### config.mk
export PLATFORM = ihp-sg13g2
export DESIGN_NAME = jpeg_bitstream_packer
export DESIGN_NICKNAME = d
export VERILOG_FILES = /design/src/rtl/jpeg_pkg.sv /design/src/rtl/jpeg_byte_stuffer.sv /design/src/rtl/jpeg_bitstream_packer.sv
export SDC_FILE = /design/constraint.sdc
export NUM_CORES = 1
export LEC_CHECK = 0
export BUFFER_PORTS_ARGS = -buffer_cell sg13g2_buf_2
export CORE_MARGIN = 35
export CORE_UTILIZATION = 45
export DETAILED_ROUTE_END_ITERATION = 10
export PLACE_DENSITY_LB_ADDON = 0.3
export SYNTH_ARGS = -nofsm -noshare
export SYNTH_HDL_FRONTEND = slang
export SYNTH_SLANG_ARGS = --single-unit
### constraint.sdc
create_clock -name i_clk -period 2.8 [get_ports i_clk]
set_input_delay 0.28 -clock i_clk [delete_from_list [all_inputs] [get_ports i_clk]]
set_output_delay 0.28 -clock i_clk [all_outputs]
set_load 0.005 [all_outputs]
### src/rtl/jpeg_pkg.sv
// Shared constants and FSM state type for the JPEG entropy-coded-segment packer.
package jpeg_pkg;

   localparam logic [7:0] JPEG_MARKER_PFX = 8'hFF;
   localparam logic [7:0] JPEG_STUFF      = 8'h00;
   localparam logic [7:0] JPEG_EOI        = 8'hD9;
   localparam logic       PAD_BIT         = 1'b1;

   typedef enum logic [2:0] {RUN, DRAIN, PAD, FLUSH, EOI1, EOI2} packer_state_t;

   // Keep the n leading valid bits of top, fill the rest of the byte with pad bits.
   function automatic logic [7:0] pad_byte(input logic [7:0] top, input logic [3:0] n);
      logic [7:0] fill;
      fill = {8{PAD_BIT}} >> n;
      return (top & ~fill) | fill;
   endfunction

endpackage

### src/rtl/jpeg_byte_stuffer.sv
// Output byte register with 0xFF->0x00 stuffing and valid/ready hold; reloads in the cycle it drains.
module jpeg_byte_stuffer
   import jpeg_pkg::*;
(
   input  logic       i_clk,
   input  logic       i_rst_n,
   input  logic       i_ld_valid,
   input  logic [7:0] i_ld_byte,
   input  logic       i_ld_raw,
   output logic       o_ld_ready,
   output logic       o_stuff_pend,
   output logic       o_empty,
   output logic [7:0] o_out_byte,
   output logic       o_out_valid,
   input  logic       i_out_ready
);

   logic [7:0] r_byte;
   logic       r_valid;
   logic       r_pend;
   logic       w_free;

   assign w_free       = !r_valid || i_out_ready;
   assign o_ld_ready   = w_free && !r_pend;
   assign o_stuff_pend = r_pend;
   assign o_empty      = !r_valid && !r_pend;
   assign o_out_byte   = r_byte;
   assign o_out_valid  = r_valid;

   // A pending stuff byte always wins over a new load; raw loads carry markers.
   always_ff @(posedge i_clk or negedge i_rst_n) begin
      if (!i_rst_n) begin
         r_byte  <= 8'h00;
         r_valid <= 1'b0;
         r_pend  <= 1'b0;
      end else if (w_free) begin
         if (r_pend) begin
            r_byte  <= JPEG_STUFF;
            r_valid <= 1'b1;
            r_pend  <= 1'b0;
         end else if (i_ld_valid) begin
            r_byte  <= i_ld_byte;
            r_valid <= 1'b1;
            r_pend  <= !i_ld_raw && (i_ld_byte == JPEG_MARKER_PFX);
         end else begin
            r_valid <= 1'b0;
         end
      end
   end

endmodule

### src/rtl/jpeg_bitstream_packer.sv
// Packs {Huffman code, amplitude} words MSB-first into stuffed bytes, 1s-pads the block tail.
// Optional EOI_MARKER_EN appends an unstuffed FF,D9 marker before block_done.
module jpeg_bitstream_packer
   import jpeg_pkg::*;
#(
   parameter int ACC_W  = 32,
   parameter int MAX_IN = 23
)(
   input  logic        i_clk,
   input  logic        i_rst_n,
   input  logic        i_in_valid,
   output logic        o_in_ready,
   input  logic [15:0] i_huff_code,
   input  logic [3:0]  i_huff_len,
   input  logic [7:0]  i_val_bits,
   input  logic [3:0]  i_val_len,
   input  logic        i_in_last,
   output logic [7:0]  o_out_byte,
   output logic        o_out_valid,
   input  logic        i_out_ready,
   output logic        o_block_done
);

   localparam int            CW       = $clog2(ACC_W + 1);
   localparam logic [CW-1:0] FILL_MAX = CW'(ACC_W - MAX_IN);

   packer_state_t    r_state;
   logic [ACC_W-1:0] r_acc;
   logic [CW-1:0]    r_bit_cnt;
   logic             r_live;
   logic             r_block_done;
`ifdef EOI_MARKER_EN
   logic             r_eoi_sent;
`endif

   logic [3:0]       w_vlen;
   logic [15:0]      w_code_m;
   logic [7:0]       w_val_m;
   logic [23:0]      w_word24;
   logic [ACC_W-1:0] w_word;
   logic [ACC_W-1:0] w_acc_sh;
   logic [ACC_W-1:0] w_acc_nxt;
   logic [CW-1:0]    w_wlen;
   logic [CW-1:0]    w_cnt_mid;
   logic [CW-1:0]    w_cnt_nxt;
   logic [CW-1:0]    w_shamt;
   logic             w_accept;
   logic             w_has_byte;
   logic             w_pop;
   logic             w_ld_valid;
   logic             w_ld_raw;
   logic [7:0]       w_ld_byte;
   logic             w_ld_ready;
   logic             w_stuff_pend;
   logic             w_empty;

   assign w_vlen   = (i_val_len > 4'd8) ? 4'd8 : i_val_len;
   assign w_code_m = i_huff_code & ((16'h1 << i_huff_len) - 16'h1);
   assign w_val_m  = i_val_bits & 8'((9'h1 << w_vlen) - 9'h1);
   assign w_word24 = ({8'h00, w_code_m} << w_vlen) | {16'h0000, w_val_m};
   assign w_word   = ACC_W'(w_word24);
   assign w_wlen   = CW'(i_huff_len) + CW'(w_vlen);

   // r_live keeps in_ready low for the first cycle out of reset.
   assign o_in_ready   = r_live && (r_state == RUN) && (r_bit_cnt <= FILL_MAX);
   assign w_accept     = i_in_valid && o_in_ready;
   assign w_has_byte   = (r_bit_cnt >= CW'(8));
   assign w_pop        = ((r_state == RUN) || (r_state == DRAIN)) && w_has_byte && w_ld_ready;
   assign o_block_done = r_block_done;

   // Pop first, then append the new word directly below the surviving bits.
   assign w_acc_sh  = w_pop ? (r_acc << 8) : r_acc;
   assign w_cnt_mid = w_pop ? (r_bit_cnt - CW'(8)) : r_bit_cnt;
   assign w_shamt   = CW'(ACC_W) - w_cnt_mid - w_wlen;
   assign w_acc_nxt = w_accept ? (w_acc_sh | (w_word << w_shamt)) : w_acc_sh;
   assign w_cnt_nxt = w_accept ? (w_cnt_mid + w_wlen) : w_cnt_mid;

   always_comb begin
      w_ld_valid = 1'b0;
      w_ld_raw   = 1'b0;
      w_ld_byte  = r_acc[ACC_W-1 -: 8];
      case (r_state)
         RUN, DRAIN: w_ld_valid = w_has_byte;
         PAD: begin
            w_ld_valid = 1'b1;
            w_ld_byte  = pad_byte(r_acc[ACC_W-1 -: 8], r_bit_cnt[3:0]);
         end
         EOI1: begin
            w_ld_valid = 1'b1;
            w_ld_raw   = 1'b1;
            w_ld_byte  = JPEG_MARKER_PFX;
         end
         EOI2: begin
            w_ld_valid = 1'b1;
            w_ld_raw   = 1'b1;
            w_ld_byte  = JPEG_EOI;
         end
         default: w_ld_valid = 1'b0;
      endcase
   end

   jpeg_byte_stuffer u_stuffer (
      .i_clk        (i_clk),
      .i_rst_n      (i_rst_n),
      .i_ld_valid   (w_ld_valid),
      .i_ld_byte    (w_ld_byte),
      .i_ld_raw     (w_ld_raw),
      .o_ld_ready   (w_ld_ready),
      .o_stuff_pend (w_stuff_pend),
      .o_empty      (w_empty),
      .o_out_byte   (o_out_byte),
      .o_out_valid  (o_out_valid),
      .i_out_ready  (i_out_ready)
   );

   always_ff @(posedge i_clk or negedge i_rst_n) begin
      if (!i_rst_n) begin
         r_state      <= RUN;
         r_acc        <= '0;
         r_bit_cnt    <= '0;
         r_live       <= 1'b0;
         r_block_done <= 1'b0;
`ifdef EOI_MARKER_EN
         r_eoi_sent   <= 1'b0;
`endif
      end else begin
         r_live       <= 1'b1;
         r_block_done <= 1'b0;
         case (r_state)
            RUN: begin
               r_acc     <= w_acc_nxt;
               r_bit_cnt <= w_cnt_nxt;
               if (w_accept && i_in_last) r_state <= DRAIN;
            end
            DRAIN: begin
               r_acc     <= w_acc_nxt;
               r_bit_cnt <= w_cnt_nxt;
               if (!w_has_byte && !w_stuff_pend)
                  r_state <= (r_bit_cnt != '0) ? PAD : FLUSH;
            end
            PAD: if (w_ld_ready) begin
               r_acc     <= '0;
               r_bit_cnt <= '0;
               r_state   <= DRAIN;
            end
            FLUSH: if (w_empty) begin
`ifdef EOI_MARKER_EN
               if (r_eoi_sent) begin
                  r_eoi_sent   <= 1'b0;
                  r_block_done <= 1'b1;
                  r_state      <= RUN;
               end else begin
                  r_state <= EOI1;
               end
`else
               r_block_done <= 1'b1;
               r_state      <= RUN;
`endif
            end
            EOI1: if (w_ld_ready) r_state <= EOI2;
            EOI2: if (w_ld_ready) begin
               r_state <= FLUSH;
`ifdef EOI_MARKER_EN
               r_eoi_sent <= 1'b1;
`endif
            end
            default: r_state <= RUN;
         endcase
      end
   end

endmodule
### ihp-sg13g2_excerpts/config.mk
# Excerpt of ihp-sg13g2/config.mk
# The design's config.mk overrides what is set with ?=.
export DONT_USE_CELLS += \
sg13g2_lgcp_1 \
sg13g2_sighold \
sg13g2_slgcp_1 \
sg13g2_dfrbp_2
export IO_PLACER_V ?= Metal2
export IO_PLACER_H ?= Metal3
export CORE_MARGIN ?= 17.5
export PLACE_DENSITY ?= 0.65
export MIN_ROUTING_LAYER    ?= Metal2
export MAX_ROUTING_LAYER    ?= Metal5
### ihp-sg13g2_excerpts/tech.lef
# Excerpt of ihp-sg13g2/lef/sg13g2_tech.lef
LAYER Metal1
  TYPE ROUTING ;
  DIRECTION HORIZONTAL ;
  PITCH 0.42 ;
  WIDTH 0.16 ;
END Metal1
LAYER Metal2
  TYPE ROUTING ;
  DIRECTION VERTICAL ;
  PITCH 0.48 ;
  WIDTH 0.20 ;
END Metal2
LAYER Metal3
  TYPE ROUTING ;
  DIRECTION HORIZONTAL ;
  PITCH 0.42 ;
  WIDTH 0.20 ;
END Metal3
LAYER Metal4
  TYPE ROUTING ;
  DIRECTION VERTICAL ;
  PITCH 0.48 ;
  WIDTH 0.20 ;
END Metal4
LAYER Metal5
  TYPE ROUTING ;
  DIRECTION HORIZONTAL ;
  PITCH 0.42 ;
  WIDTH 0.20 ;
END Metal5
# Excerpt of ihp-sg13g2/lef/sg13g2_stdcell.lef
SITE CoreSite
  CLASS CORE ;
  SIZE 0.48 BY 3.78 ;
END CoreSite
### ihp-sg13g2_excerpts/setRC.tcl
# Excerpt of ihp-sg13g2/setRC.tcl
# Resistance in kohm and capacitance in pF, per um of wire. Final timing uses extracted values instead.
set_layer_rc -layer Metal2 -resistance 2.53519E-03 -capacitance 1.69121E-04
set_layer_rc -layer Metal3 -resistance 1.54329E-03 -capacitance 1.82832E-04
set_layer_rc -layer Metal4 -resistance 6.31424E-04 -capacitance 1.66454E-04
set_layer_rc -layer Metal5 -resistance 6.84051E-04 -capacitance 8.57431E-05
set_wire_rc -signal -resistance 2.07259E-03 -capacitance 1.73072E-04
set_wire_rc -clock -resistance 2.48603E-03 -capacitance 1.44812E-04
### ihp-sg13g2_excerpts/cells.lib
/* An excerpt, not the whole library; the values are those that the flow read. It holds, for a
   selection of cell families, the type with the most total area after synthesis of the first run.
   It also covers part of the worst setup path after layout of the first run. Some of that path's
   arcs have their delay table, with only the index points near the path's slews and loads. Where
   several tables fit an arc's edges, the slowest sets its delay; tables that set no delay on this
   path are left out. The other tables are samples, cut to their first index points. Everything else
   is left out. */
/* ihp-sg13g2/lib/sg13g2_stdcell_typ_1p20V_25C.lib */
library (sg13g2_stdcell_typ_1p20V_25C) {
  delay_model : table_lookup;
  capacitive_load_unit (1,pf);
  leakage_power_unit : "1pW";
  time_unit : "1ns";
  voltage_unit : "1V";
  input_threshold_pct_fall : 50;
  input_threshold_pct_rise : 50;
  nom_temperature : 25;
  nom_voltage : 1.2;
  output_threshold_pct_fall : 50;
  output_threshold_pct_rise : 50;
  slew_lower_threshold_pct_fall : 20;
  slew_lower_threshold_pct_rise : 20;
  slew_upper_threshold_pct_fall : 80;
  slew_upper_threshold_pct_rise : 80;
  operating_conditions (sg13g2_stdcell_typ_1p20V_25C) {
    process : 1;
    temperature : 25;
    voltage : 1.2;
  }
  lu_table_template (TIMING_DELAY_7x7ds1) {
    variable_1 : input_net_transition;
    variable_2 : total_output_net_capacitance;
  }
  power_lut_template (passive_POWER_7x1ds1) {
    variable_1 : input_transition_time;
  }
  cell (sg13g2_buf_1) {
    area : 7.2576;
    pin (X) {
      direction : "output";
      function : "A";
      timing () {
        related_pin : "A";
        timing_sense : positive_unate;
        timing_type : combinational;
        cell_rise (TIMING_DELAY_7x7ds1) {
          index_1 ("0.0966, 0.174");
          index_2 ("0.039, 0.0648, 0.108");
          values ( \
            "0.192875, 0.26469, 0.385024", \
            "0.214343, 0.286279, 0.406452" \
          );
        }
      }
    }
    pin (A) {
      direction : "input";
      capacitance : 0.00226339;
      rise_capacitance : 0.00229273;
      fall_capacitance : 0.00223405;
    }
  }
  cell (sg13g2_dfrbpq_1) {
    area : 48.9888;
    cell_leakage_power : 510.516;
    pin (Q) {
      direction : "output";
      function : "IQ";
    }
    pin (CLK) {
      direction : "input";
      capacitance : 0.00276968;
      rise_capacitance : 0.00296935;
      fall_capacitance : 0.00253673;
      internal_power () {
        rise_power (passive_POWER_7x1ds1) {
          index_1 ("0.0186, 0.0966, 0.174");
          values ( \
            "0.0110468, 0.0106605, 0.0106869" \
          );
        }
      }
    }
    pin (D) {
      direction : "input";
      capacitance : 0.00141962;
      rise_capacitance : 0.00140953;
      fall_capacitance : 0.00142972;
    }
    pin (RESET_B) {
      direction : "input";
      capacitance : 0.00508666;
      rise_capacitance : 0.00509659;
      fall_capacitance : 0.00507838;
    }
    ff (IQ,IQN) {
      clear : "RESET_B'";
      clocked_on : "CLK";
      next_state : "D";
    }
  }
  cell (sg13g2_mux4_1) {
    area : 38.1024;
    cell_leakage_power : 464.975;
    pin (X) {
      direction : "output";
      function : "(A0*(!S0*!S1))+(A1*(S0*!S1))+(A2*(!S0*S1))+(A3*(S0*S1))";
    }
    pin (A0) {
      direction : "input";
      capacitance : 0.0027824;
      rise_capacitance : 0.00282588;
      fall_capacitance : 0.00273892;
    }
    pin (A1) {
      direction : "input";
      capacitance : 0.00275974;
      rise_capacitance : 0.00280055;
      fall_capacitance : 0.00271894;
    }
    pin (A2) {
      direction : "input";
      capacitance : 0.00278105;
      rise_capacitance : 0.0028228;
      fall_capacitance : 0.0027393;
    }
    pin (A3) {
      direction : "input";
      capacitance : 0.00284281;
      rise_capacitance : 0.00288339;
      fall_capacitance : 0.00280222;
    }
    pin (S0) {
      direction : "input";
      capacitance : 0.00824878;
      rise_capacitance : 0.00983066;
      fall_capacitance : 0.0066669;
    }
    pin (S1) {
      direction : "input";
      capacitance : 0.00501805;
      rise_capacitance : 0.0050733;
      fall_capacitance : 0.0049628;
    }
  }
  cell (sg13g2_nand2_1) {
    area : 7.2576;
    cell_leakage_power : 81.2456;
    pin (Y) {
      direction : "output";
      function : "!(A*B)";
    }
    pin (A) {
      direction : "input";
      capacitance : 0.00288593;
      rise_capacitance : 0.00292764;
      fall_capacitance : 0.00284422;
    }
    pin (B) {
      direction : "input";
      capacitance : 0.00297812;
      rise_capacitance : 0.00309603;
      fall_capacitance : 0.0028602;
    }
  }
  cell (sg13g2_nor2_1) {
    area : 7.2576;
    cell_leakage_power : 82.9235;
    pin (Y) {
      direction : "output";
      function : "!(A+B)";
    }
    pin (A) {
      direction : "input";
      capacitance : 0.00304068;
      rise_capacitance : 0.00301218;
      fall_capacitance : 0.00306918;
    }
    pin (B) {
      direction : "input";
      capacitance : 0.00291906;
      rise_capacitance : 0.00299277;
      fall_capacitance : 0.00284534;
    }
  }
  cell (sg13g2_nor2b_2) {
    area : 12.7008;
    pin (Y) {
      direction : "output";
      function : "!(A+!B_N)";
      timing () {
        related_pin : "A";
        timing_sense : negative_unate;
        timing_type : combinational;
        cell_rise (TIMING_DELAY_7x7ds1) {
          index_1 ("0.0186, 0.0966, 0.174");
          index_2 ("0.001, 0.0468, 0.078");
          values ( \
            "0.0307219, 0.166918, 0.257092", \
            "0.0513053, 0.202243, 0.292557", \
            "0.0617032, 0.235822, 0.327424" \
          );
        }
      }
    }
    pin (A) {
      direction : "input";
      capacitance : 0.00567165;
      rise_capacitance : 0.00582798;
      fall_capacitance : 0.00551533;
    }
    pin (B_N) {
      direction : "input";
      capacitance : 0.00268047;
      rise_capacitance : 0.00272502;
      fall_capacitance : 0.00263592;
    }
  }
  cell (sg13g2_o21ai_1) {
    area : 9.072;
    cell_leakage_power : 126.64;
    pin (Y) {
      direction : "output";
      function : "!((A1+A2)*B1)";
      timing () {
        related_pin : "A1";
        timing_sense : negative_unate;
        timing_type : combinational;
        cell_fall (TIMING_DELAY_7x7ds1) {
          index_1 ("0.174, 0.3294");
          index_2 ("0.001, 0.0234, 0.039");
          values ( \
            "0.089886, 0.206298, 0.274053", \
            "0.11147, 0.254549, 0.329951" \
          );
        }
      }
    }
    pin (A1) {
      direction : "input";
      capacitance : 0.00337155;
      rise_capacitance : 0.00346418;
      fall_capacitance : 0.00327892;
    }
    pin (A2) {
      direction : "input";
      capacitance : 0.0033406;
      rise_capacitance : 0.00352754;
      fall_capacitance : 0.00315366;
    }
    pin (B1) {
      direction : "input";
      capacitance : 0.00320963;
      rise_capacitance : 0.00329962;
      fall_capacitance : 0.00311964;
    }
  }
  cell (sg13g2_xor2_1) {
    area : 14.5152;
    pin (X) {
      direction : "output";
      function : "(A^B)";
      timing () {
        related_pin : "B";
        timing_sense : positive_unate;
        timing_type : combinational;
        when : "!A";
        cell_rise (TIMING_DELAY_7x7ds1) {
          index_1 ("0.174, 0.3294, 0.6408");
          index_2 ("0.001, 0.0234");
          values ( \
            "0.127468, 0.258204", \
            "0.158904, 0.289961", \
            "0.203132, 0.33678" \
          );
        }
      }
    }
    pin (A) {
      direction : "input";
      capacitance : 0.00574527;
      rise_capacitance : 0.00581365;
      fall_capacitance : 0.00567688;
    }
    pin (B) {
      direction : "input";
      capacitance : 0.00513561;
      rise_capacitance : 0.00521677;
      fall_capacitance : 0.00505445;
    }
  }
}
======== Yosys cells after proc, flatten, opt, wreduce, memory -nomap -nowiden ========
Cells that the tools add are included.
cells by class
  equality and inequality tests ........... 12
  $add $sub $neg .......................... 7
  muxes and demuxes ....................... 28
  magnitude comparators ................... 3
  bitwise logic cells ..................... 7
  reduce and logical (&&, ||, !) cells .... 26
  shift-type cells ........................ 5
operators with widths
  operator                                                              number
  32-bit 2-to-1 mux                                                     3
  32-bit one-hot mux with 2 select lines                                1
  32-bit OR                                                             1
  24-bit by 6-bit left shift with 32-bit output                         1
  24-bit by 8-bit OR with 24-bit output                                 1
  8-bit one-hot mux with 3 select lines                                 1
  16-bit by 4-bit left shift with 24-bit output                         1
  3-bit 2-to-1 mux                                                      6
  6-bit 2-to-1 mux                                                      3
  3-bit one-hot mux with 6 select lines                                 1
  16-bit bitwise AND                                                    1
  8-bit bitwise AND                                                     2
  8-bit 2-to-1 mux                                                      2
  1-bit by 4-bit left shift with 16-bit output, first input constant    1
  16-bit by 1-bit subtractor with 16-bit output, second input constant  1
  6-bit one-hot mux with 2 select lines                                 1
  1-bit logical AND                                                     10
  8-bit equality test, second input constant                            1
  1-bit 2-to-1 mux                                                      8
  8-bit inverter                                                        1
  8-bit OR                                                              1
  1-bit by 4-bit left shift with 8-bit output, first input constant     1
  8-bit by 4-bit >> shifter with 8-bit output, first input constant     1
  8-bit by 1-bit subtractor with 8-bit output, second input constant    1
  other kinds (24)                                                      37
word-level totals
  word-level logic and storage cells ...... 96
  input port bits ......................... 37
  register bits after elaboration ......... 53
  output and inout bits ................... 11

======== Depth between registers and ports, before layout ========
Gate-level depths: netlist of the first run.
  depth in word-level cells ............... 11
  depth in mapped cells ................... 16
  depth with buffers taken out ............ 10

======== By module ========
From an unflattened synthesis of the first run, not the netlist that was laid out.
second synthesis, totals
  cells, all modules ...................... 953
  area total of the unflattened synthesis .. 12028.0 um^2
modules (own cells, without submodules)
  module                 cells each  area an instance (um^2)  times used
  jpeg_bitstream_packer  901         11139.0                  1
  jpeg_byte_stuffer      52          889.0                    1

======== Worst setup path after synthesis of the first run ========
OpenSTA, ideal clock, no wires.
  path kind ............................... input-to-reg
  start point ............................. in i_huff_len[0]
  end point ............................... reg r_acc[24]
  data required time ...................... 2675 ps
  path buffers ............................ 4
  data arrival time ....................... 1951 ps
  stages .................................. 14
  slack ................................... 725 ps
  cells stage by stage .................... buf_8 -> and2_1 -> buf_8 -> mux2_1 -> mux2_1 -> xnor2_1 -> xnor2_1 -> xor2_1 -> buf_2 -> buf_4 -> mux4_1 -> mux2_1 -> a221oi_1 -> o21ai_1
on the way
  longest elaborated chain between the ends .. 9
  elaborated cells between the ends (all ways) .. 11
RTL lines
  item                                             RTL line                      source
  from (decl)                                      jpeg_bitstream_packer.sv:14   input logic [3:0] i_huff_len,
  1-bit by 4-bit left shift with 16-bit output     jpeg_bitstream_packer.sv:58   assign w_code_m = i_huff_code & ((16'h1 << i_huff_len) - 16'h1);
  16-bit by 1-bit subtractor with 16-bit output    jpeg_bitstream_packer.sv:58
  16-bit bitwise AND                               jpeg_bitstream_packer.sv:58
  16-bit by 4-bit left shift with 24-bit output    jpeg_bitstream_packer.sv:60   assign w_word24 = ({8'h00, w_code_m} << w_vlen) | {16'h0000, w_val_m};
  24-bit by 8-bit OR with 24-bit output            jpeg_bitstream_packer.sv:60
  24-bit by 6-bit left shift with 32-bit output *  jpeg_bitstream_packer.sv:75   assign w_acc_nxt = w_accept ? (w_acc_sh | (w_word << w_shamt)) : w_acc_sh;
  32-bit OR *                                      jpeg_bitstream_packer.sv:75
  32-bit 2-to-1 mux *                              jpeg_bitstream_packer.sv:75
  32-bit one-hot mux with 2 select lines *         jpeg_bitstream_packer.sv:129  case (r_state)
  to (signal assigned)                             jpeg_bitstream_packer.sv:131  r_acc <= w_acc_nxt;
  to (signal assigned)                             jpeg_bitstream_packer.sv:136  r_acc <= w_acc_nxt;
  to (decl)                                        jpeg_bitstream_packer.sv:28   logic [ACC_W-1:0] r_acc;
Mark *: on every way between the ends. The rest lies on a longest branch, timed or not.
A chain may end at the register's enable or synchronous reset.

======== Worst setup path after layout of the first run ========
  start point ............................. in i_val_len[3]
  end point ............................... reg r_acc[29]
on the way
  longest elaborated chain between the ends .. 10
  elaborated cells between the ends (all ways) .. 13
RTL lines
  item                                                                                                 RTL line                      source
  from (decl)                                                                                          jpeg_bitstream_packer.sv:16   input logic [3:0] i_val_len,
  4-bit greater-than comparator                                                                        jpeg_bitstream_packer.sv:57   assign w_vlen = (i_val_len > 4'd8) ? 4'd8 : i_val_len;
  4-bit 2-to-1 mux *                                                                                   jpeg_bitstream_packer.sv:57
  parallel branches: the longest is 4 deep, another holds 6-bit by 5-bit subtractor with 6-bit output  -
  24-bit by 6-bit left shift with 32-bit output *                                                      jpeg_bitstream_packer.sv:75
  32-bit OR *                                                                                          jpeg_bitstream_packer.sv:75
  32-bit 2-to-1 mux *                                                                                  jpeg_bitstream_packer.sv:75
  32-bit one-hot mux with 2 select lines *                                                             jpeg_bitstream_packer.sv:129
Mark *: on every way between the ends.

======== Cells and area after synthesis of the first run, for the excerpt's cell types ========
cells by type
  library cell      number  area of all instances (um^2)
  dfrbpq_1          53      2596.4
  o21ai_1           104     943.5
  mux4_1            21      800.2
  nand2_1           76      551.6
  nor2_1            64      464.5
  buf_1             38      275.8
  xor2_1            3       43.5
  nor2b_2           2       25.4
  other types (30)  491     5474.8
  total             852     11175.7

======== Slew, load and delay along the final worst setup path of the first run ========
Extracted parasitics: loads include the wires, and delays are computed at the effective capacitance, not at the whole load.
launch
  path kind ............................... input-to-reg
  arrival at the input port ............... 0.2800 ns
arc by arc
  library cell  pins     edge in and out  input wire delay (ns)  input slew (ns)  output load (pF)  arc delay (ns)  output arrival (ns)
  buf_2         A -> X   fall -> fall     0.0001                 0.0002           0.0308            0.0919          0.3720
  buf_2         A -> X   fall -> fall     0.0004                 0.0586           0.0412            0.1336          0.5060
  nor2b_2       A -> Y   fall -> rise     0.0003                 0.0759           0.0382            0.1645          0.6708
  nand2b_1      B -> Y   rise -> fall     0.0004                 0.1752           0.0040            0.0923          0.7635
  mux2_1        A1 -> X  fall -> fall     0.0000                 0.0539           0.0070            0.1313          0.8948
  a21oi_1       A1 -> Y  fall -> rise     0.0000                 0.0473           0.0140            0.1342          1.0290
  xnor2_1       A -> Y   rise -> rise     0.0002                 0.1396           0.0272            0.2557          1.2849
  xor2_1        B -> X   rise -> rise     0.0007                 0.2481           0.0162            0.2312          1.5168
  buf_1         A -> X   rise -> rise     0.0003                 0.1704           0.0627            0.2791          1.7961
  mux2_1        S -> X   rise -> fall     0.0008                 0.2595           0.0169            0.2565          2.0535
  a221oi_1      B1 -> Y  fall -> rise     0.0005                 0.0769           0.0122            0.2171          2.2710
  o21ai_1       A1 -> Y  rise -> fall     0.0002                 0.2253           0.0071            0.1313          2.4026
  nand3_1       A -> Y   fall -> rise     0.0001                 0.0816           0.0020            0.0483          2.4510
end of the path
  data arrival time ....................... 2.4510 ns
  data required time ...................... 2.8595 ns
  slack ................................... 0.4085 ns

==> results.md, run 1 <==
- Critical Path RT: about 2.9 ns
- Ys Warns: 1
- Sequential area share after synthesis: 23.2%
- 1st-iter DRT viols: 410
- Reg-to-reg slack, setup: 0.45 ns
- Cells after Synth: ~850
- CP max stage cell: buf_1
- Reg-to-Reg Start: r_state[1]$_DFFE_PN0P_
- Wire length on Metal4: 1210 µm
- Status: completed
- Placeable core area: approximately 24000 µm²
- DRT Metal2 WL: 13000 µm
- Top post-synthesis cells by area: dfrbpq_1 23%, o21ai_1 8.4%, mux4_1 7.2%
- Worst Hold End: u_stuffer.o_out_byte[1]$_DFFE_PN0P_
- Total number of vias: 6588
- Tapcell Cnt: 0
- Minimum clock period: 2.39 ns
- Area leader, netlist: dfrbpq_1
- Rows: 40
- CP endpoint kind: register
- Drt pass-1 iters: 4
- Final-report hold violation count: 0
- Pins over their slew limit: 0
- Final period utilization: 85.4%
- Setup Buffers After CTS: 0
- Mean Syn Cell Area: 13.1 µm²
- Largest net degree at the start of global routing: 9
- TNS Setup: 0 ns
- Element type at the critical path start: primary input
- Final Core Density: 49.5%
- Clock tree buffer depth: 2
- Final cell count without fillers: just over 900
- RSZ-0062 raised after global routing: false
- Post-Route WL: 26100 µm
- Worst VDD drop: 5630 µV
- Worst stage delay on the critical path: 0.28 ns
- Initial antenna violation count: 0
- Uppermost layer routed: Metal5
- Initial core utilization: 47.0%
- Avg Vias per Cell: ~7
- Port bufs: 46
- Clk pin slew, worst setup/hold paths: 0.03 ns
- Die X-Extent: about 230 µm
- DRT antenna net count: 0
- Crit-path max FO: 8
- Leak: 790 nW
- Die area: around 52000 µm²
- Final Net Count: a little under 1000
- Final setup violation count: 0
- WP data arrival: around 2.5 ns
- Setup slack after layout: 0.409 ns
- Post-synth cell types: 38
- Worst reg2reg endpoint: r_acc[19]$_DFFE_PN0P_
- Pwr Density: 451 nW/µm²
- Max Fclk: 418 MHz
- Post-synth top area share: 23.2%
- Worst r2r path cells: 10
- Rel. slew slack: 82.4%
- CTS Buf Count: 9
- CTS tree: built
- Worst hold path startpoint: u_stuffer.o_out_byte[1]$_DFFE_PN0P_
- Post-Syn Area: around 11000 µm²
- Placer Congestion: 0.515
- WL/cell: 28.1 µm
- Cells after DPL: 917
- Layout cell share with drive strength beyond 1: 8.72%
- GR Overflow Total: 0
- CTS sink count: 53
- Max Cap Viol: 0
- Residual DRC: 0
- Routed wl Metal3: around 12000 µm
- DP Wirelength: 21900 µm
- First-pass GRT wire length: 41300 µm
- Height of the die: 228 µm
- Antenna diodes: 0
- I/O pin count: 48
- Max-fanout violation count: 0
- Pre-CTS WS: 0.288 ns
- Vias in the first global route: 6576
- Tightest Pin Transition: 0.442 ns
- Post_cts resized: 0
- H-tree levels: 3
- Cts hold-fix bufs: 0
- GRT Total Usage: 6.60%
- Area growth syn-to-layout: 5.50%
- Latest clock arrival within the worst-skew pair: 0.18 ns
- Setup Skew: 0.00630 ns
- Clock Tree Root: buf_8
- Crit-path cells: buf_2, buf_2, nor2b_2, nand2b_1, mux2_1, a21oi_1, xnor2_1, xor2_1, buf_1, mux2_1, a221oi_1, o21ai_1, nand3_1
- Setup CP Type: primary input to register
- FF+latch count, synth: between 50 and 60
- Worst Hold Class: register to register
- Worst Hold Depth: 2
- Syn nets: just under 900
## critical path, delay by kind of cell
kind | cells | cell delay (ns)
buffers and inverters | 3 | 0.50
xor gates and xnor gates | 2 | 0.49
AOI/OAI and AO/OA | 3 | 0.48
muxes | 2 | 0.39
and+or+nand+nor | 3 | 0.30
## worst max-delay path by stage
stage / startpoint / to / cells after the start
floorplan: i_huff_len[0] / r_acc[24]$_DFFE_PN0P_ / 14
global placement: i_huff_len[0] / r_acc[29]$_DFFE_PN0P_ / 12
detailed placement: i_huff_len[0] / r_acc[29]$_DFFE_PN0P_ / 12
CTS: i_huff_len[0] / r_acc[29]$_DFFE_PN0P_ / 12
global route: r_state[1]$_DFFE_PN0P_ / r_acc[19]$_DFFE_PN0P_ / 10
finish: i_val_len[3] / r_acc[29]$_DFFE_PN0P_ / 13
## cell usage after synthesis
cell and instances:
nor2b_2 2, or3_1 9, nand2_2 1, xnor2_1 20, tiehi 1, nand2b_1 19
nor3_1 47, and2_1 26, buf_4 10, a21oi_2 1, inv_2 1, mux2_1 43
nor2_1 64, a221oi_1 30, or2_1 18, a21o_1 24, and3_1 7, nor2b_1 11
mux4_1 21, a22oi_1 27, o21ai_1 104, nand3_1 38, buf_8 5, and4_1 5
a21oi_1 49, nor4_1 13, nand4_1 7, nor3_2 2, buf_2 29, dfrbpq_1 53
or4_1 2, xor2_1 3, nor4_2 3, nand2_1 76, inv_1 34, nand3b_1 8
nor2_2 1, buf_1 38
## final cells by class
class | count | area (µm²)
Fill cell | 1499 | 12000
Multi-Input combinational cell | 681 | 7580
Sequential cell | 53 | 2600
Timing Repair Buffer | 147 | 1190
Clock buffer | 9 | 212
Inverter | 35 | 192
Clock inverter | 3 | 16.3
Tie cell | 1 | 7.26
## flip-flops by register name, indices dropped and copies added (netlist names)
signal                  cells
u_stuffer.o_out_valid       1
r_bit_cnt                   6
r_state                     3
u_stuffer.o_stuff_pend      1
r_acc                      32
r_live                      1
u_stuffer.o_out_byte        8
o_block_done                1
## per-stage QoR
step | hold WS, ns | total power, mW | instance area (µm²)
final | 0.282 | 5.32 | 11800
after global routing | 0.295 | 5.71 | 11800
after CTS | 0.284 | 5.31 | 11800
after detailed placement | 0.276 | 4.88 | 11600
after global placement | 0.274 | 4.84 | 11600
after floorplan | 0.263 | 4.13 | 11200
## layer usage
layer   track usage (%)  up-vias
Metal5                0        -
Metal4           0.0667        2
Metal3             10.6      205
Metal2             16.2     3093
Metal1                -     3288
## placed cells by master, fill, tap and decap left out, types with 18 or more instances in the layout
master    Yosys  layout
or2_1        18      18
dfrbpq_1     53      53
a221oi_1     30      30
nor2_1       64      64
nand2b_1     19      19
o21ai_1     104     104
nand3_1      38      38
a21o_1       24      24
mux2_1       43      43
mux4_1       21      21
nor3_1       47      47
buf_2        29      59
buf_1        38      86
a21oi_1      49      49
xnor2_1      20      20
inv_1        34      37
a22oi_1      27      27
and2_1       26      26
nand2_1      76      76
## logic make-up after synthesis
| logic type | synth area share, % |
|---|---|
| buf+inv | 8.90 |
| mux | 14.1 |
| simple gates | 28.9 |
| xor+xnor | 2.99 |
| compound gates | 21.8 |
| flops | 23.2 |
| other cells | 0.0649 |
## report_power, final
group	switching, mW	internal [mW]
Clock	0.181	0.240
Combinational	1.89	1.52
Sequential	0.108	1.38
Total	2.18	3.14
Power figures use the tool's default switching activity.
==> inputs of run 2 (changes only) <==
--- a/config.mk
+++ b/config.mk
@@ -10,6 +10,7 @@
 export CORE_UTILIZATION = 45
 export DETAILED_ROUTE_END_ITERATION = 10
 export PLACE_DENSITY_LB_ADDON = 0.3
+export SLEW_MARGIN = 20
 export SYNTH_ARGS = -nofsm -noshare
 export SYNTH_HDL_FRONTEND = slang
 export SYNTH_SLANG_ARGS = --single-unit
==> constraint.sdc (replaced) <==
create_clock -name i_clk -period 2.8 [get_ports i_clk]
set_input_delay 0.56 -clock i_clk [delete_from_list [all_inputs] [get_ports i_clk]]
set_output_delay 0.56 -clock i_clk [all_outputs]
set_load 0.005 [all_outputs]
==> results.md, run 2 (synthesized netlist as in run 1, its figures left out) <==
- Setup Buffers After CTS: 0
- Antenna diodes: 0
- Critical Path RT: 2.85 ns
- Drt pass-1 iters: 5
- CP max stage cell: a21oi_1
- Placer Congestion: between 0.5 and 0.6
- Clock Tree Root: buf_8
- CP endpoint kind: register
- 1st-iter DRT viols: between 400 and 500
- DRT Metal2 WL: 12600 µm
- Cells after DPL: 931
- Final-report hold violation count: 0
- DP Wirelength: about 22000 µm
- Latest clock arrival within the worst-skew pair: 0.18 ns
- Placeable core area: between 20000 and 25000 µm²
- First-pass GRT wire length: 40200 µm
- Area growth syn-to-layout: 7.00%
- Worst stage delay on the critical path: 0.35 ns
- Flip-flop count of the largest register after layout: 32
- Clock tree buffer depth: 2
- Tapcell Cnt: 0
- TNS Setup: 0 ns
- Final period utilization: 92.1%
- CTS Buf Count: 9
- Max-fanout violation count: 0
- Initial antenna violation count: 0
- Status: completed
- Minimum clock period: roughly 2.6 ns
- Residual DRC: 0
- DRT antenna net count: 0
- Commonest non-fill, non-tap cell in the layout: o21ai_1
- Die area: 51800 µm²
- CTS sink count: 53
- Height of the die: ~230 µm
- Rel. slew slack: between 80% and 90%
- Final cell count without fillers: 943
- Final setup violation count: 0
- Max Fclk: 388 MHz
- Sw power: 2.18 mW
- Cell mode on critical path: o21ai_1
- Post-Route WL: 25700 µm
- Final Net Count: 979
- Pwr Density: 453 nW/µm²
- Routed wl Metal3: 11800 µm
- Sw Share: 40.3%
- Die X-Extent: 228 µm
- Setup Skew: 0.00459 ns
- Crit path buf inv count: 3
- Max Cap Viol: 0
- Rows: 40
- Pins over their slew limit: 0
- Most frequent cells in the layout: 104 x o21ai_1, 93 x buf_1, 76 x nand2_1
- Vias in the first global route: 6477
- CP delay by family, top: compound AO/OA/AOI/OAI gates
- Clk pwr share: 7.8%
- Total number of vias: roughly 6500
- Element type at the critical path start: primary input
- Crit-path cells: buf_2, buf_1, o21ai_1, a21oi_1, a221oi_1, nand4_1, nand2_1, nor4_1, mux4_1, mux2_1, inv_1, o21ai_1
- RSZ-0062 raised after global routing: false
- Leak: ~800 nW
- Wire length on Metal4: approximately 1300 µm
- I/O pin count: between 40 and 50
- WP data arrival: 2.63 ns
- Tightest Pin Transition: 0.415 ns
- Worst VDD drop: between 20000 and 25000 µV
- GR Overflow Total: 0
- GRT Total Usage: 6.48%
- Port bufs: 46
- Layout cell share with drive strength beyond 1: 9.33%
- Crit-path max FO: 8
- Avg Vias per Cell: 6.93
- Clk pin slew, worst setup/hold paths: about 0.030 ns
- CTS tree: built
- Cts hold-fix bufs: 0
- Post_cts resized: 0
- WL/cell: 27.3 µm
- Logic gate share of total power: 64.8%
- Top reg by flops: r_acc
- Initial core utilization: between 40 and 50%
- H-tree levels: 3
- Sequential share of power: a little over a quarter
- Worst Hold Class: register to register
- Largest net degree at the start of global routing: 9
- Setup CP Type: primary input to register
- Pint: 3.23 mW
## run 2: cell count changes in the layout (fill, tap and decap cells not counted)
cell,previous run,this run
buf_1,86,93
buf_2,59,63
buf_4,2,1
buf_8,9,13
## run 2: power by group through the flow
stage                     Clock (mW)  Sequential, mW  Combinational, mW
after floorplan                    0            1.44               2.69
after global placement             0            1.49               3.45
after detailed placement           0            1.49               3.48
after CTS                      0.434            1.48               3.49
after global routing           0.457            1.50               3.84
final                          0.422            1.48               3.51
## run 2: worst reg2reg max path, stage by stage (launching register included)
cell      delay (ns)
dfrbpq_1        0.23
or2_1           0.21
nor4_2          0.29
nor2_1          0.12
a21oi_1         0.13
xnor2_1         0.17
a21o_1          0.15
a22oi_1         0.27
nor4_2          0.08
buf_1           0.18
a221oi_1        0.19
o21ai_1         0.07
## run 2: worst paths after layout
path	depth (start not counted)	endpoint	startpoint	slack, ns
max reg2reg	11	r_acc[18]$_DFFE_PN0P_	r_state[2]$_DFFE_PN0P_	0.58
min	2	u_stuffer.o_out_byte[1]$_DFFE_PN0P_	u_stuffer.o_out_byte[1]$_DFFE_PN0P_	0.28
min in group asynchronous	1	r_acc[27]$_DFFE_PN0P_	i_rst_n	0.61
max in group asynchronous	3	r_acc[12]$_DFFE_PN0P_	i_rst_n	1.66
max	12	r_acc[10]$_DFFE_PN0P_	i_huff_len[0]	0.22
min reg2reg	2	u_stuffer.o_out_byte[1]$_DFFE_PN0P_	u_stuffer.o_out_byte[1]$_DFFE_PN0P_	0.28
## run 2: layer usage
layer	global-route usage (%)	up-vias	share of wire, %
Metal5	0	-	0.12
Metal4	0	2	5.2
Metal3	10.7	225	46
Metal2	15.7	2993	49
Metal1	-	3317	-
## run 2: cell type report
class                   count  area, µm²
flip-flops and latches     53       2600
clock buffers               9        212
inverters                  35        192
fillers                  1469      11800
repair buffers            161       1360
multi-input cells         681       7580
tie cells                   1       7.26
clock inverters             3       16.3
## run 2: through the flow
stage	util, %	power [mW]	worst slack [ns]	instance area [µm²]	hold slack (ns)
5_1_grt	50.2	5.80	0.0998	12000	0.293
2_1_floorplan	-	4.13	0.445	11200	0.263
4_1_cts	50.2	5.41	0.324	12000	0.284
6_report	50.2	5.41	0.221	12000	0.280
3_5_place_dp	49.3	4.98	0.131	11700	0.275
3_3_place_gp	49.3	4.94	0.127	11700	0.274
==> inputs of run 3 (changes only) <==
--- a/config.mk
+++ b/config.mk
@@ -8,8 +8,10 @@
 export BUFFER_PORTS_ARGS = -buffer_cell sg13g2_buf_2
 export CORE_MARGIN = 35
 export CORE_UTILIZATION = 45
+export CTS_BUF_LIST = sg13g2_buf_4
 export DETAILED_ROUTE_END_ITERATION = 10
 export PLACE_DENSITY_LB_ADDON = 0.3
+export SKIP_CTS_REPAIR_TIMING = 1
 export SLEW_MARGIN = 20
 export SYNTH_ARGS = -nofsm -noshare
 export SYNTH_HDL_FRONTEND = slang
==> results.md, run 3 (synthesized netlist as in run 1, its figures left out) <==
- Initial core utilization: 47.0%
- GR Overflow Total: 0
- WL/cell: 27.3 µm
- Placeable core area: around 24000 µm²
- Wire length on Metal4: 1380 µm
- Worst VDD drop: 11500 µV
- Reg-to-Reg Start: r_state[2]$_DFFE_PN0P_
- Max-fanout violation count: 0
- Max Cap Viol: 0
- Total number of vias: 6501
- CTS Buf Count: 9
- Reg-to-reg slack, setup: 0.57 ns
- Setup Skew: 0.0112 ns
- Worst Hold Class: register to register
- GRT Total Usage: 6.45%
- Final-report hold violation count: 0
- Residual DRC: 0
- CTS tree: built
- Final period utilization: 91.0%
- Max Fclk: 393 MHz
- Tot Pwr: about 5.3 mW
- Sw power: 2.16 mW
- Crit-path cells: buf_2, buf_1, o21ai_1, a21oi_1, a221oi_1, nand4_1, nand2_1, nor4_1, mux4_1, mux2_1, inv_1, o21ai_1
- Placer Congestion: 0.509
- CP endpoint kind: register
- Post-Route WL: 25700 µm
- CP max stage cell: a21oi_1
- # fillers: between 1000 and 1500
- RSZ-0062 raised after global routing: false
- H-tree levels: 3
- Rel. slew slack: 83.0%
- Height of the die: 228 µm
- Pins over their slew limit: 0
- Commonest non-fill, non-tap cell in the layout: o21ai_1
- Port bufs: 46
- Routed wl Metal3: 11800 µm
- Logic gate share of total power: 66.6%
- Min Hold Slack: 0.285 ns
- Rows: 40
- Most frequent cells in the layout: 104 x o21ai_1, 93 x buf_1, 76 x nand2_1
- First-pass GRT wire length: 40100 µm
- Clock Tree Root: buf_4
- Flip-flop count of the largest register after layout: 32
- Sw Share: 41.0%
- CTS sink count: 53
- Minimum clock period: roughly 2.5 ns
- Die area: 51800 µm²
- Leak: 790 nW
- 1st-iter DRT viols: 406
- DRT antenna net count: 0
- Cell mode on critical path: o21ai_1
- Final setup violation count: 0
- Area growth syn-to-layout: 6.27%
- DRT Metal2 WL: 12500 µm
- Setup slack after layout: 0.253 ns
- Layout cell share with drive strength beyond 1: 9.33%
- Worst reg2reg endpoint: r_acc[18]$_DFFE_PN0P_
- Element type at the critical path start: primary input
- Latest clock arrival within the worst-skew pair: 0.24 ns
- Critical Path RT: 2.91 ns
- CP Capture Point: r_acc[10]$_DFFE_PN0P_
- TNS Setup: 0 ns
- Antenna diodes: 0
- Largest net degree at the start of global routing: 9
- Top reg by flops: r_acc
- Drt pass-1 iters: 4
- Avg Vias per Cell: 6.89
- Final Core Density: 49.9%
- Clk pwr share: 5.3%
- Final Net Count: 979
- FF+latch area: 2600 µm²
- Worst r2r path cells: 11
- Setup CP Type: primary input to register
- Initial antenna violation count: 0
- Pint: 3.11 mW
- Tapcell Cnt: 0
- Crit-path max FO: 8
- Die X-Extent: between 200 and 250 µm
- Worst stage delay on the critical path: 0.36 ns
- Pre-CTS WS: 0.131 ns
- Vias in the first global route: 6463
- Pwr Density: roughly 440 nW/µm²
- Status: completed
- Clock tree buffer depth: 2
- Multi-input logic area: approximately 7600 µm²
- DP Wirelength: around 22000 µm
- I/O pin count: 48
- Clk pin slew, worst setup/hold paths: 0.05 ns
- Tightest Pin Transition: 0.427 ns
- Sequential share of power: 28.0%
- Worst Setup SP: i_huff_len[0]
- WP data arrival: 2.65 ns
## run 3: changes by cell type in the layout (fill, tap and decap cells not counted)
cell / delta
buf_4: +9
buf_8: -9
## run 3: layout make-up
type                       count  area share [%]
clock buffer                   9            1.10
clock inverter                 3           0.137
inverter                      35            1.62
multi-input combinational    681            63.8
sequential                    53            21.9
tie                            1          0.0611
timing repair buffer         161            11.4
## run 3: stage by stage
step / instance area (µm²) / cells
2_1_floorplan: 11200 / 852
3_3_place_gp: 11700 / 931
3_5_place_dp: 11700 / 931
4_1_cts: 11900 / 943
5_1_grt: 11900 / 943
6_report: 11900 / 943
## run 3: worst max-delay path: cells and delay by family
family | cells | cell delay, ns
AO/OA/AOI/OAI | 4 | 0.76
AND/OR/NAND/NOR | 3 | 0.51
multiplexers | 2 | 0.47
buffers and inverters | 3 | 0.34
## run 3: power by group through the flow
stage,sequential (mW),combinational [mW],clock (mW)
2_1_floorplan,1.44,2.69,0
3_3_place_gp,1.49,3.45,0
3_5_place_dp,1.49,3.48,0
4_1_cts,1.48,3.49,0.290
5_1_grt,1.50,3.84,0.316
6_report,1.48,3.51,0.282
## run 3: worst min-delay path by stage
stage | start | end | slack (ns) | cells after the start
global route | u_stuffer.o_out_byte[3]$_DFFE_PN0P_ | u_stuffer.o_out_byte[3]$_DFFE_PN0P_ | 0.30 | 2
floorplan | r_acc[1]$_DFFE_PN0P_ | r_acc[1]$_DFFE_PN0P_ | 0.26 | 2
detailed placement | u_stuffer.o_out_byte[3]$_DFFE_PN0P_ | u_stuffer.o_out_byte[3]$_DFFE_PN0P_ | 0.28 | 2
CTS | u_stuffer.o_out_byte[3]$_DFFE_PN0P_ | u_stuffer.o_out_byte[3]$_DFFE_PN0P_ | 0.29 | 2
global placement | u_stuffer.o_out_byte[5]$_DFFE_PN0P_ | u_stuffer.o_out_byte[5]$_DFFE_PN0P_ | 0.27 | 2
finish | u_stuffer.o_out_byte[1]$_DFFE_PN0P_ | u_stuffer.o_out_byte[1]$_DFFE_PN0P_ | 0.28 | 2
## run 3: layer usage
| layer | GRT usage, % | part of all wire (%) |
|---|---|---|
| Metal2 | 15.6 | 49 |
| Metal3 | 10.7 | 46 |
| Metal4 | 0 | 5.4 |
| Metal5 | 0 | 0 |
